## config.mk

```make
export PLATFORM = ihp-sg13g2
export DESIGN_NAME = memory_cycle
export DESIGN_NICKNAME = d
export VERILOG_FILES = /design/src/rtl/memory_cycle.sv
export SDC_FILE = /design/constraint.sdc
export NUM_CORES = 1
export LEC_CHECK = 0
export ABC_AREA = 1
export BUFFER_PORTS_ARGS = -buffer_cell sg13g2_buf_2
export CORE_MARGIN = 20
export CORE_UTILIZATION = 45
export CTS_BUF_LIST = sg13g2_buf_2
export CTS_CLUSTER_SIZE = 7
export DETAILED_ROUTE_END_ITERATION = 10
export GPL_TIMING_DRIVEN = 1
export MAX_ROUTING_LAYER = Metal4
export PLACE_DENSITY_LB_ADDON = 0.12
export SETUP_SLACK_MARGIN = 0.05
export SKIP_LAST_GASP = 1
export SLEW_MARGIN = 20
export SYNTH_ARGS = -nofsm -noshare
export SYNTH_HDL_FRONTEND = slang
export SYNTH_SLANG_ARGS = --single-unit
```

## constraint.sdc

```tcl
create_clock -name clk -period 2.19 [get_ports clk]
set_input_delay 0.438 -clock clk [delete_from_list [all_inputs] [get_ports clk]]
set_output_delay 0.438 -clock clk [all_outputs]
set_load 0.005 [all_outputs]
```

## src/rtl/memory_cycle.sv

```systemverilog
`default_nettype none
// ============================================================================
//  Module      : memory_cycle
//  Description : Memory-access stage of the 18-bit pipeline. Issues loads and
//                stores to a variable-latency data memory (req/ready plus
//                rvalid), stalls upstream while a transfer is pending, aborts
//                on timeout or out-of-range address, and registers the
//                write-back bundle.
//  Revision    : 1.0 - initial release
// ============================================================================
module memory_cycle #(
    parameter int ADDR_W  = 10,
    parameter int TIMEOUT = 64
) (
    input  logic              clk,
    input  logic              rst,
    input  logic              ValidM,
    input  logic              RegWriteM,
    input  logic              MemWriteM,
    input  logic              ResultSrcM,
    input  logic [4:0]        RD_M,
    input  logic [17:0]       PCPlus4M,
    input  logic [17:0]       WriteDataM,
    input  logic [17:0]       ALU_ResultM,
    input  logic [1:0]        RGB_M,
    output logic              mem_req,
    output logic              mem_we,
    output logic [ADDR_W-1:0] mem_addr,
    output logic [17:0]       mem_wdata,
    output logic [1:0]        mem_rgb,
    input  logic              mem_ready,
    input  logic              mem_rvalid,
    input  logic [17:0]       mem_rdata,
    output logic              StallM,
    output logic              mem_err,
    output logic              ValidW,
    output logic              RegWriteW,
    output logic              ResultSrcW,
    output logic [4:0]        RD_W,
    output logic [17:0]       PCPlus4W,
    output logic [17:0]       ALU_ResultW,
    output logic [17:0]       ReadDataW,
    output logic [1:0]        RGB_W,
    output logic [17:0]       ResultW
);

    // Last counter value that still belongs to the REQ+WAIT window.
    localparam logic [7:0] c_cnt_last = 8'(TIMEOUT - 1);

    typedef enum logic [1:0] {
        S_IDLE = 2'd0,
        S_REQ  = 2'd1,
        S_WAIT = 2'd2,
        S_DONE = 2'd3
    } state_t;

    state_t              r_state;
    state_t              w_state_nxt;
    logic                w_memop;
    logic                w_oor;
    logic                w_issue;
    logic                w_timeout;
    logic                w_capture;
    logic                w_oor_err;
    logic                w_stall;
    logic                r_we;
    logic [ADDR_W-1:0]   r_addr;
    logic [17:0]         r_wdata;
    logic [17:0]         r_rdata;
    logic [1:0]          r_rgb;
    logic [7:0]          r_cnt;
    logic                r_err;

    // A store wins over a load when both control bits are set.
    assign w_memop = ValidM & (MemWriteM | ResultSrcM);
    assign w_oor   = |ALU_ResultM[17:ADDR_W];

    // Next-state decode: issue, handshake progress and timeout abort.
    always_comb begin
        w_state_nxt = r_state;
        w_issue     = 1'b0;
        w_timeout   = 1'b0;
        w_capture   = 1'b0;
        w_oor_err   = 1'b0;
        unique case (r_state)
            S_IDLE: begin
                if (w_memop) begin
                    if (w_oor) begin
                        w_oor_err = 1'b1;
                    end else begin
                        w_issue     = 1'b1;
                        w_state_nxt = S_REQ;
                    end
                end
            end
            S_REQ: begin
                if (mem_ready) begin
                    w_state_nxt = r_we ? S_DONE : S_WAIT;
                end else if (r_cnt == c_cnt_last) begin
                    w_timeout   = 1'b1;
                    w_state_nxt = S_DONE;
                end
            end
            S_WAIT: begin
                // rvalid is only looked at here, so data coincident with
                // acceptance is never taken.
                if (mem_rvalid) begin
                    w_capture   = 1'b1;
                    w_state_nxt = S_DONE;
                end else if (r_cnt == c_cnt_last) begin
                    w_timeout   = 1'b1;
                    w_state_nxt = S_DONE;
                end
            end
            S_DONE: begin
                w_state_nxt = S_IDLE;
            end
            default: begin
                w_state_nxt = S_IDLE;
            end
        endcase
    end

    // Stall starts combinationally in the issuing IDLE cycle and ends in DONE.
    assign w_stall = w_issue | (r_state == S_REQ) | (r_state == S_WAIT);

    // Gating with rst makes both drop the instant reset is asserted.
    assign mem_req   = rst & (r_state == S_REQ);
    assign StallM    = rst & w_stall;
    assign mem_we    = r_we;
    assign mem_addr  = r_addr;
    assign mem_wdata = r_wdata;
    assign mem_rgb   = r_rgb;
    assign mem_err   = r_err;
    assign ResultW   = ResultSrcW ? ReadDataW : ALU_ResultW;

    // Transfer control: state, latched request fields, cycle counter, error.
    always_ff @(posedge clk or negedge rst) begin
        if (!rst) begin
            r_state <= S_IDLE;
            r_we    <= 1'b0;
            r_addr  <= '0;
            r_wdata <= '0;
            r_rgb   <= '0;
            r_cnt   <= '0;
            r_rdata <= '0;
            r_err   <= 1'b0;
        end else begin
            r_state <= w_state_nxt;
            if (w_issue) begin
                r_we    <= MemWriteM;
                r_addr  <= ALU_ResultM[ADDR_W-1:0];
                r_wdata <= WriteDataM;
                r_rgb   <= RGB_M;
                r_cnt   <= '0;
                r_rdata <= '0;
            end else if ((r_state == S_REQ) || (r_state == S_WAIT)) begin
                r_cnt <= r_cnt + 8'd1;
            end
            if (w_capture) begin
                r_rdata <= mem_rdata;
            end
            if (w_oor_err || w_timeout) begin
                r_err <= 1'b1;
            end
        end
    end

    // W-stage register: bubble while stalled, otherwise take the M bundle.
    always_ff @(posedge clk or negedge rst) begin
        if (!rst) begin
            ValidW      <= 1'b0;
            RegWriteW   <= 1'b0;
            ResultSrcW  <= 1'b0;
            RD_W        <= '0;
            PCPlus4W    <= '0;
            ALU_ResultW <= '0;
            ReadDataW   <= '0;
            RGB_W       <= '0;
        end else if (w_stall) begin
            ValidW    <= 1'b0;
            RegWriteW <= 1'b0;
        end else begin
            ValidW      <= ValidM;
            RegWriteW   <= RegWriteM;
            ResultSrcW  <= ResultSrcM;
            RD_W        <= RD_M;
            PCPlus4W    <= PCPlus4M;
            ALU_ResultW <= ALU_ResultM;
            RGB_W       <= RGB_M;
            ReadDataW   <= (r_state == S_DONE) ? r_rdata : 18'd0;
        end
    end

endmodule
`default_nettype wire

```

# Word-level counts from Yosys, hierarchy flattened
# Cells that the tools add are included.
# W data, S select, Z words.
[word_totals] mem_count=0 ff_bits=124 mem_bits_ro=0 wordCells=63 out_inout_bits=116 input_bits=87 mem_bits_rw=0 latch_bits=0
[classes] n_eq_ne=6 div=0 n_shift=0 magnitude_cmp=0 reduce_logical=7 mul=0 n_mux=27 addsub=1 bitwise=6
[op_table] operator="$mux W18" count=4
[op_table] operator="$mux W8" count=2
[op_table] operator="$mux W1" count=14
[op_table] operator="$mux W2" count=5
[op_table] operator="$add A8 B1 Y8 const B" count=1
[op_table] operator="$eq A8 B6 Y1 const B" count=1
[op_table] operator="$pmux W2 S4" count=1
[op_table] operator="$reduce_or A8 Y1" count=1
[op_table] operator="$eq A2 B2 Y1 const B" count=2
[op_table] operator="$ne A2 B2 Y1 const B" count=2
[op_table] operator="$reduce_bool A2 Y1" count=2
[op_table] operator="$and A1 B1 Y1" count=3
[op_table] operator="$or A1 B1 Y1" count=3
[op_table] operator="$eq A2 B1 Y1 const B" count=1
[op_table] operator="$logic_not A2 Y1" count=1
[op_table] operator="$logic_or A1 B1 Y1" count=2
[op_table] operator="$pmux W1 S2" count=1
[op_table] operator="$reduce_and A2 Y1" count=1

# Logic depth before layout (Yosys ltp)
# Gate-level depths: netlist of the first run.
[depth] ltp_word=7 depth_mapped=12 ltp_nobuf=8

# Worst setup path before layout of the first run
# No wires, ideal clock.
[synth_timing] path_type="input to output" startpoint="input ALU_ResultM[16]" endpoint="output StallM" path_buffers=2 stages=7 arrival_ns=1.001 required_time_ns=1.752 slack_ns=0.751 path_cell_list="nor2_1 nand2_1 nor2_2 nand3_1 buf_4 buf_2 a21oi_1"
[synth_via] elab_chain_cells=7
[synth_lines] item="start: declaration" line="24" source="input logic [17:0] ALU_ResultM,"
[synth_lines] item="$reduce_or A8 Y1" line="76" source="assign w_oor = |ALU_ResultM[17:ADDR_W];"
[synth_lines] item="$mux W1" line="88" source="if (w_oor) begin"
[synth_lines] item="$mux W1" line="87" source="if (w_memop) begin"
[synth_lines] item="$mux W1" line="85" source="unique case (r_state)"
[synth_lines] item="$or A1 B1 Y1 (2 in a row)" line="125" source="assign w_stall = w_issue | (r_state == S_REQ) | (r_state == S_WAIT);"
[synth_lines] item="$and A1 B1 Y1" line="129" source="assign StallM = rst & w_stall;"
[synth_lines] item="end: declaration" line="34" source="output logic StallM,"
# No other way between the ends.

# Worst setup path after layout of the first run
[layout_timing] startpoint="register ResultSrcW" endpoint="output ResultW[15]"
[layout_via] elab_chain_cells=1
[layout_lines] item="start: declaration" line="38" source="output logic ResultSrcW,"
[layout_lines] item="start signal: assignment" line="186" source="ResultSrcW <= ResultSrcM;"
[layout_lines] item="$mux W18" line="135" source="assign ResultW = ResultSrcW ? ReadDataW : ALU_ResultW;"
[layout_lines] item="end: declaration" line="44" source="output logic [17:0] ResultW"
# No other way between the ends.

==> results of run 1 <==
[sequential cells by signal, summed over array words and instances (netlist names)]
name and flops:
ALU_ResultW 18, PCPlus4W 18, ReadDataW 18, mem_wdata 18
r_rdata 18, mem_addr 10, r_cnt 8, RD_W 5
RGB_W 2, mem_rgb 2, r_state 2, RegWriteW 1
ResultSrcW 1, ValidW 1, mem_err 1, mem_we 1
[cell type report]
type / instances / area, sq um
Sequential cell: 124 / 6070
Inverter: 75 / 415
Clock inverter: 4 / 21.8
Multi-Input combinational cell: 290 / 2890
Timing Repair Buffer: 262 / 2270
Clock buffer: 49 / 445
Fill cell: 1179 / 9190
[worst paths after layout]
check,from,end
hold reg to reg,PCPlus4W[7],PCPlus4W[7]
hold / removal,RegWriteM,RegWriteW
max in group asynchronous,rst,mem_addr[4]
min in group asynchronous,rst,mem_wdata[15]
setup / recovery,ResultSrcW,ResultW[15]
setup reg to reg,r_state[1],PCPlus4W[15]
[through the flow]
step / setup WS, ps / utilization [%]
after floorplan: 751 / -
after global placement: 477 / 54.7
after detailed placement: 390 / 54.7
after CTS: 380 / 56.9
after global routing: 280 / 56.9
final: 428 / 56.9
[logic make-up (layout without fill, tap and decap cells)]
| kind of cell | count (synthesis) | in the layout | share of synthesized area, % |
|---|---|---|---|
| XOR/XNOR | 3 | 3 | 0.439 |
| multiplexers | 36 | 36 | 6.58 |
| flip-flops | 124 | 124 | 61.2 |
| buffers and inverters | 103 | 390 | 9.67 |
| AND/OR/NAND/NOR | 142 | 142 | 12.1 |
| AO/OA/AOI/OAI | 109 | 109 | 10.0 |
[cell usage after synthesis (2+ instances only)]
cell type	n
sg13g2_nand2b_1	3
sg13g2_nand2_1	75
sg13g2_nor2_1	12
sg13g2_mux2_1	36
sg13g2_buf_4	7
sg13g2_buf_1	5
sg13g2_buf_2	4
sg13g2_buf_16	4
sg13g2_dfrbpq_1	124
sg13g2_nor2b_1	4
sg13g2_nand4_1	4
sg13g2_nand3_1	7
sg13g2_nand2_2	31
sg13g2_inv_1	73
sg13g2_buf_8	8
sg13g2_nor3_1	2
sg13g2_xnor2_1	2
sg13g2_nor2_2	2
sg13g2_o21ai_1	99
sg13g2_a21oi_1	9
[where the power goes]
| part | internal (mW) | switching, mW | total, mW |
|---|---|---|---|
| logic | 0.876 | 0.964 | 1.84 |
| clock network | 0.443 | 0.558 | 1.00 |
| registers | 4.06 | 0.311 | 4.37 |
| total | 5.38 | 1.83 | 7.21 |
[layer usage]
| metal | part of all wire [%] | GRT usage, % | vias up |
|---|---|---|---|
| Metal3 | 44 | 13.0 | 32 |
| Metal1 | - | - | 2316 |
| Metal4 | 0.82 | 0 | 0 |
| Metal2 | 55 | 20.2 | 1977 |
| Metal5 | 0 | - | - |
[critical path: stages (launching register included)]
cell and delay [ps]:
sg13g2_dfrbpq_1 340, sg13g2_buf_1 270, sg13g2_mux2_1 220, sg13g2_buf_2 80
==> impl_metrics.env, run 1 <==
export IMPL_worst_slew_pin_slew_ps=254
export IMPL_post_layout_nonfiller_instances=804
export IMPL_synth_seq_area_share_pct=61.2
export IMPL_timing_reg2reg_setup_slack_ps=790
export IMPL_vias=4325
export IMPL_setup_violations_final=0
export IMPL_initial_utilization_pct=46.6
export IMPL_wl_metal3_um=9630
export IMPL_first_global_vias=4768
export IMPL_final_cell_mix="252 x sg13g2_buf_2, 124 x sg13g2_dfrbpq_1, 99 x sg13g2_o21ai_1"
export IMPL_floorplan_io_pins=203
export IMPL_clk_latency_ps=410
export IMPL_cellPowerDensity_mw_per_mm2=595
export IMPL_p_total_mw=7.21
export IMPL_period_minus_slack_ps=1760
export IMPL_layout_area_overhead_vs_synth_pct=22.1
export IMPL_drive_gt1_share_pct=35.8
export IMPL_ys_top_cells_by_area="sg13g2_dfrbpq_1 61%, sg13g2_o21ai_1 9.0%, sg13g2_mux2_1 6.6%, sg13g2_nand2_1 5.5%, sg13g2_inv_1 4.0%"
export IMPL_violations="fanout limit"
export IMPL_category_of_the_critical_setup_timing_path="flip-flop to output pin"
export IMPL_worst_ep_required_time_ps=1750
export IMPL_maxCapViolations=0
export IMPL_cts_hold_buf=0
export IMPL_dieArea_sq_mm=0.0355
export IMPL_placed_cell_area_sq_mm=0.0117
export IMPL_end_kind="output pin"
export IMPL_yosys_area_top_type_share_pct=61.2
export IMPL_setup_total_negative_slack_ps=0
export IMPL_rsz0062_at_grt="false"
export IMPL_route_detailed_vias_per_inst=5.38
export IMPL_cts_made_buffers=49
export IMPL_cts_root_buffer="sg13g2_buf_2"
export IMPL_ant_diodes=0
export IMPL_netlist_area_sq_mm=0.00993
export IMPL_drtPass1Iterations=4
export IMPL_die_width_um=189
export IMPL_grt_antenna_before_repair=0
export IMPL_post_synth_cell_area_avg_sq_um=19.2
export IMPL_placed_cells=751
export IMPL_h_tree_depth=5
export IMPL_cp_max_fo=8
export IMPL_first_pass_grt_wire_length_um=33100
export IMPL_numPortBuffers=202
export IMPL_avgRoutedWirePerCell_um=26.9
export IMPL_number_of_clock_sinks=124
export IMPL_hold_path_cell_count=2
export IMPL_cts_tree="built"
export IMPL_synth_top_cell_by_area="sg13g2_dfrbpq_1"
export IMPL_antenna_violating_nets_post_route=0
export IMPL_finalHoldWorstSlack_ps=179
export IMPL_die_height_um=189
export IMPL_drc_errors=0
export IMPL_crit_arrival_ps=1320
export IMPL_timing_hold_violations_final=0
export IMPL_synth_cell_types=26
export IMPL_first_iter_violations=155
export IMPL_status="finished, violations left"
export IMPL_detail_route_wirelength_um=21700
export IMPL_ys_warns=1
export IMPL_gp_routability_congestion=0.709
export IMPL_grt_util_all_layers_pct=11.2
export IMPL_final_common_cell="sg13g2_buf_2"
export IMPL_final_area_sq_mm=0.0121
export IMPL_number_of_max_fanout_violations_in_the_final_report=1
export IMPL_cts_setup_buffers=0
export IMPL_hold_class="input port to flip-flop"
export IMPL_syn_inst_count=517
export IMPL_ys_flop_type="sg13g2_dfrbpq_1"
export IMPL_post_dp_hpwl_um=17400
export IMPL_clock_skew_ps=15.0
export IMPL_clk_pin_slew_ps=50
export IMPL_ys_seq_elements=124
export IMPL_mappedNetlistNets=604
export IMPL_taps=0
export IMPL_final_max_slew_viols=0
export IMPL_core_rowCount=38
export IMPL_ctsResizeCount=0
export IMPL_max_slew_margin_rel_pct=89.9
export IMPL_cells_on_worst_reg2reg_path=7
export IMPL_fin_crit_sh_pct=80.5
export IMPL_final_nets=889
export IMPL_routed_wl_metal4_um=177
export IMPL_routedLengthmetal2_um=11900
export IMPL_maximum_number_of_pins_on_one_net_before_global_route_repair=17
export IMPL_setup_worst_path_start_class="flip-flop"
export IMPL_max_clock_path_buffers=3
export IMPL_core_area_sq_mm=0.0213
export IMPL_grt_overflow_total=0
export IMPL_leakage_nw=639
export IMPL_max_freq_mhz=567
export IMPL_worst_ir_drop_on_vdd_mv=5.50
Power figures use the tool's default switching activity.
==> run 2, diff against run 1 <==
Settings changed: ABC_AREA 1 to 0.
Clock period 2.19 ns to 1.4 ns, I/O delays scaled along.
==> impl_metrics.env, run 2 <==
export IMPL_worst_ir_drop_on_vdd_mv=8.84
export IMPL_ys_flop_type="sg13g2_dfrbpq_1"
export IMPL_post_synth_cell_area_avg_sq_um=23.1
export IMPL_final_cell_mix="259 x sg13g2_buf_2, 121 x sg13g2_dfrbpq_1, 95 x sg13g2_mux2_1"
export IMPL_clock_skew_ps=23.0
export IMPL_timing_critical_path_buf_inv=3
export IMPL_core_rowCount=37
export IMPL_cts_root_buffer="sg13g2_buf_2"
export IMPL_avgRoutedWirePerCell_um=28.6
export IMPL_dieArea_sq_mm=0.0345
export IMPL_vias=4219
export IMPL_route_detailed_vias_per_inst=5.38
export IMPL_hold_path_cell_count=3
export IMPL_final_nets=869
export IMPL_grt_overflow_total=0
export IMPL_first_iter_violations=185
export IMPL_floorplan_io_pins=203
export IMPL_maximum_number_of_pins_on_one_net_before_global_route_repair=17
export IMPL_final_area_sq_mm=0.0135
export IMPL_cell_with_the_most_instances_after_synthesis="sg13g2_dfrbpq_1"
export IMPL_cp_max_fo=7
export IMPL_critical_path_slowest_cell="sg13g2_dfrbpq_2"
export IMPL_cellPowerDensity_mw_per_mm2=689
export IMPL_setup_violations_final=0
export IMPL_number_of_clock_sinks=124
export IMPL_top_layer_used="Metal4"
export IMPL_max_slew_margin_rel_pct=89.7
export IMPL_synth_seq_area_share_pct=63.7
export IMPL_cells_on_worst_reg2reg_path=7
export IMPL_status="finished, violations left"
export IMPL_timing_hold_violations_final=0
export IMPL_drtPass1Iterations=4
export IMPL_ant_diodes=0
export IMPL_violations="fanout limit"
export IMPL_timing_reg2reg_setup_slack_ps=220
export IMPL_synth_cell_types=26
export IMPL_grt_util_all_layers_pct=11.2
export IMPL_wl_metal3_um=9620
export IMPL_h_tree_depth=5
export IMPL_hold_class="input port to flip-flop"
export IMPL_numPortBuffers=202
export IMPL_routedLengthmetal2_um=12600
export IMPL_worst_ep_required_time_ps=1120
export IMPL_cts_made_buffers=49
export IMPL_first_global_vias=4374
export IMPL_setup_worst_path_start_class="flip-flop"
export IMPL_drive_gt1_share_pct=36.7
export IMPL_detail_route_wirelength_um=22400
export IMPL_fin_crit_sh_pct=96.6
export IMPL_p_total_mw=9.33
export IMPL_category_of_the_critical_setup_timing_path="flip-flop to output pin"
export IMPL_maxCapViolations=0
export IMPL_leakage_nw=541
export IMPL_first_pass_grt_wire_length_um=30900
export IMPL_crit_arrival_ps=1070
export IMPL_end_kind="output pin"
export IMPL_routed_wl_metal4_um=152
export IMPL_netlist_area_sq_mm=0.00954
export IMPL_final_max_slew_viols=0
export IMPL_die_height_um=186
export IMPL_rsz0062_at_grt="true"
export IMPL_synth_commonest_cells="124 x sg13g2_dfrbpq_1, 95 x sg13g2_mux2_1, 47 x sg13g2_o21ai_1"
export IMPL_taps=0
export IMPL_ys_top_cells_by_area="sg13g2_dfrbpq_1 64%, sg13g2_mux2_1 18%, sg13g2_o21ai_1 4.5%, sg13g2_nand3_1 2.7%, sg13g2_inv_1 2.2%"
export IMPL_max_clock_path_buffers=3
export IMPL_final_common_cell="sg13g2_buf_2"
export IMPL_post_dp_hpwl_um=16600
export IMPL_number_of_max_fanout_violations_in_the_final_report=1
export IMPL_worstPathCellList="buf_16 > buf_2 > mux2_1 > buf_2"
export IMPL_max_freq_mhz=740
export IMPL_cpLargestDelayFamily="buffers and inverters"
export IMPL_period_minus_slack_ps=1350
export IMPL_finalHoldWorstSlack_ps=46.4
export IMPL_worst_slew_pin_slew_ps=258
export IMPL_cpMostUsedCell="sg13g2_buf_2"
export IMPL_die_width_um=186
export IMPL_gp_routability_congestion=0.662
export IMPL_worst_path_stages=4
export IMPL_mappedNetlistNets=501
export IMPL_clk_pin_slew_ps=50
export IMPL_initial_utilization_pct=46.9
export IMPL_grt_antenna_before_repair=0
export IMPL_yosys_area_top_type_share_pct=63.7
export IMPL_core_area_sq_mm=0.0203
export IMPL_clk_latency_ps=440
export IMPL_placed_cell_area_sq_mm=0.0117
export IMPL_cts_tree="built"
export IMPL_ys_seq_elements=124
export IMPL_ys_warns=1
export IMPL_syn_inst_count=414
export IMPL_synth_top_cell_by_area="sg13g2_dfrbpq_1"
export IMPL_setup_total_negative_slack_ps=0
export IMPL_timing_critical_path_slowest_cell_delay_ps=220
export IMPL_layout_area_overhead_vs_synth_pct=41.9
export IMPL_antenna_violating_nets_post_route=0
export IMPL_drc_errors=0
[run 2: cells by family after synthesis]
kind of cell           after synthesis  share of synthesized area [%]
AO/OA/AOI/OAI                       52                           5.02
XOR/XNOR                             1                          0.152
buffers and inverters               64                           5.61
flip-flops                         124                           63.7
multiplexers                        95                           18.1
AND/OR/NAND/NOR                     78                           7.51
[run 2: where the power goes]
part	switching [mW]	internal, mW
sequential	0.242	5.56
clock	0.894	0.693
combinational	0.730	1.21
total	1.87	7.46
[run 2: worst min-delay path, delay by kind of cell]
| kind | cells | cell delay [ps] |
|---|---|---|
| buffers and inverters | 2 | 90 |
| AOI/OAI and AO/OA | 1 | 60 |
[run 2: layout make-up]
class                           instances  area, sq um
Clock buffer                           49          445
Multi-Input combinational cell        226         2940
Inverter                               39          212
Fill cell                             931         6800
Clock inverter                          4         21.8
Timing Repair Buffer                  342         3840
Sequential cell                       124         6080
[run 2: final timing paths]
kind,startpoint,end
max in group asynchronous,rst,ReadDataW[7]
setup reg to reg,r_state[0],ALU_ResultW[12]
hold reg to reg,r_rdata[12],ReadDataW[12]
setup / recovery,ResultSrcW,ResultW[17]
hold / removal,mem_rdata[6],r_rdata[6]
min in group asynchronous,rst,ValidW
[run 2: through the flow]
step	setup slack (ps)	cells	util (%)
after floorplan	92.8	414	-
after global placement	48.3	653	57.7
after detailed placement	8.82	653	57.7
after CTS	39.2	711	60.8
after global routing	-56.2	784	66.6
final	47.8	784	66.6
[run 2: timing repair]
item	CTS	global route
gates cloned	0	0
gates resized for setup	13	3
hold endpoints to repair	1	74
pin swaps	2	1
hold buffers	1	69
setup buffers	4	4
endpoints found under the setup margin	14	20
[run 2: per-layer routing]
layer	up-vias	GRT usage, %
Metal1	2250	-
Metal2	1939	20.1
Metal3	30	13.0
Metal4	0	0
Metal5	-	-
==> run 3, diff against run 2 <==
==> constraint.sdc (replaced) <==
create_clock -name clk -period 1.4 [get_ports clk]
set_input_delay 0.28 -clock clk [delete_from_list [all_inputs] [get_ports clk]]
set_output_delay 0.28 -clock clk [all_outputs]
set_load 0.01 [all_outputs]
==> impl_metrics.env, run 3 (synthesized netlist as in run 2, its figures left out) <==
export IMPL_status="finished, violations left"
export IMPL_violations="fanout limit"
export IMPL_cellPowerDensity_mw_per_mm2=708
export IMPL_floorplan_io_pins=203
export IMPL_layout_area_overhead_vs_synth_pct=38.6
export IMPL_routed_wl_metal4_um=112
export IMPL_drive_gt1_share_pct=37.7
export IMPL_wl_metal3_um=9590
export IMPL_final_nets=849
export IMPL_grt_util_all_layers_pct=11.5
export IMPL_grt_antenna_before_repair=0
export IMPL_r2r_path_end="ALU_ResultW[11]"
export IMPL_post_dp_hpwl_um=17100
export IMPL_cts_root_buffer="sg13g2_buf_2"
export IMPL_cp_max_fo=2
export IMPL_maxCapViolations=0
export IMPL_core_rowCount=37
export IMPL_initial_utilization_pct=46.9
export IMPL_first_pass_grt_wire_length_um=31800
export IMPL_period_minus_slack_ps=1360
export IMPL_routedLengthmetal2_um=12900
export IMPL_setup_violations_final=0
export IMPL_placement_setup_worst_slack_ps=22.9
export IMPL_p_total_mw=9.37
export IMPL_placed_cell_area_sq_mm=0.0117
export IMPL_postLayoutCoreUtil_pct=65.0
export IMPL_detail_route_wirelength_um=22600
export IMPL_vias=4141
export IMPL_timing_rr_start="r_state[0]"
export IMPL_p_sw_share_pct=20.7
export IMPL_worstHoldStart="mem_rdata[4]"
export IMPL_cpMostUsedCell="sg13g2_nor2_2"
export IMPL_final_max_slew_viols=0
export IMPL_die_width_um=186
export IMPL_internal_power_mw=7.43
export IMPL_top_layer_used="Metal4"
export IMPL_power_share_sequential_pct=61.9
export IMPL_critical_path_slowest_cell="sg13g2_dfrbpq_2"
export IMPL_timing_final_ws_setup_ps=36.6
export IMPL_crit_arrival_ps=1080
export IMPL_ant_diodes=0
export IMPL_first_iter_violations=164
export IMPL_dieArea_sq_mm=0.0345
export IMPL_worst_slew_pin_slew_ps=253
export IMPL_numPortBuffers=202
export IMPL_max_freq_mhz=733
export IMPL_p_switching_mw=1.94
export IMPL_cts_tree="built"
export IMPL_hold_class="input port to flip-flop"
export IMPL_number_of_clock_sinks=124
export IMPL_clock_skew_ps=19.1
export IMPL_cts_made_buffers=49
export IMPL_avgRoutedWirePerCell_um=29.6
export IMPL_setup_worst_path_start_class="flip-flop"
export IMPL_worst_ep_required_time_ps=1120
export IMPL_end_kind="output pin"
export IMPL_timing_reg2reg_setup_slack_ps=180
export IMPL_max_clock_path_buffers=3
export IMPL_taps=0
export IMPL_die_height_um=186
export IMPL_fin_crit_sh_pct=97.4
export IMPL_core_area_sq_mm=0.0203
export IMPL_grt_overflow_total=0
export IMPL_number_of_max_fanout_violations_in_the_final_report=1
export IMPL_h_tree_depth=5
export IMPL_final_area_sq_mm=0.0132
export IMPL_worstPathCellList="and2_2 > nor4_2 > nor2_2 > nor2_2 > buf_2"
export IMPL_drc_errors=0
export IMPL_rsz0062_at_grt="true"
export IMPL_maximum_number_of_pins_on_one_net_before_global_route_repair=17
export IMPL_category_of_the_critical_setup_timing_path="flip-flop to output pin"
export IMPL_final_cell_mix="258 x sg13g2_buf_2, 121 x sg13g2_dfrbpq_1, 95 x sg13g2_mux2_1"
export IMPL_drtPass1Iterations=4
export IMPL_timing_hold_violations_final=0
export IMPL_clk_pin_slew_ps=50
export IMPL_comb_pwr_share_pct=21.3
export IMPL_cells_on_worst_reg2reg_path=7
export IMPL_timing_critical_path_slowest_cell_delay_ps=210
export IMPL_min_delay_worst_endpoint="r_rdata[4]"
export IMPL_gp_routability_congestion=0.663
export IMPL_leakage_nw=553
export IMPL_worst_ir_drop_on_vdd_mv=9.67
export IMPL_setup_total_negative_slack_ps=0
export IMPL_max_slew_margin_rel_pct=89.9
export IMPL_route_detailed_vias_per_inst=5.42
export IMPL_p_clk_share_pct=16.8
export IMPL_hold_path_cell_count=3
export IMPL_antenna_violating_nets_post_route=0
export IMPL_first_global_vias=4395
export IMPL_final_common_cell="sg13g2_buf_2"
export IMPL_clk_latency_ps=430
## run 3: cell types whose count changed in the layout (fill, tap and decap cells not counted)
cell                  change
sg13g2_buf_4              +4
sg13g2_dlygate4sd3_1     -16
sg13g2_buf_8              -3
sg13g2_nor2b_2            -1
sg13g2_nor2b_1            +1
sg13g2_and2_2             +1
sg13g2_and2_1             -1
sg13g2_buf_1              -4
sg13g2_buf_2              -1
## run 3: worst max-delay path by stage
stage               cells after the start            start  slack (ps)         endpoint
floorplan                               6  ALU_ResultM[16]          60           StallM
global placement                        7  ALU_ResultM[12]          30  ALU_ResultW[17]
detailed placement                      6  ALU_ResultM[12]          20           mem_we
CTS                                     5       r_state[1]           9           StallM
global route                            5       r_state[0]         -90           StallM
finish                                  5       r_state[0]          40           StallM
## run 3: per-layer routing
metal	global-route usage, %	up-vias
Metal1	-	2207
Metal2	21.1	1911
Metal3	12.9	23
Metal4	0.197	0
Metal5	-	-
## run 3: area by class of cell
class | count | area, sq um
fillers | 965 | 7110
flip-flops and latches | 124 | 6080
inverters | 39 | 212
repair buffers | 322 | 3530
clock buffers | 49 | 445
multi-input cells | 226 | 2940
clock inverters | 4 | 21.8
## run 3: metrics by stage
step           std cells  hold WS [ps]
3_5_place_dp         651           273
3_3_place_gp         651           270
2_1_floorplan        414           263
4_1_cts              711          6.12
5_1_grt              764         -4.95
6_report             764          49.0
## run 3: critical path, delay by kind of cell, from the launching register on
family / cells / cell delay (ps)
simple gates: 4 / 360
buf+inv: 1 / 90
flops: 1 / 210
## run 3: power by group through the flow
stage / combinational, mW / clock [mW] / sequential, mW
finish: 1.99 / 1.58 / 5.80
global route: 2.15 / 1.78 / 5.84
CTS: 1.91 / 1.60 / 5.80
detailed placement: 1.82 / 0 / 5.87
global placement: 1.79 / 0 / 5.85
floorplan: 0.928 / 0 / 5.87
## run 3: timing repair
action                                 CTS  global route
setup endpoints to repair               14            20
setup buffers                            6             0
gates resized for setup                 12             3
endpoints found under the hold margin    1            53
hold buffers                             1            53
pin swaps                                3             2
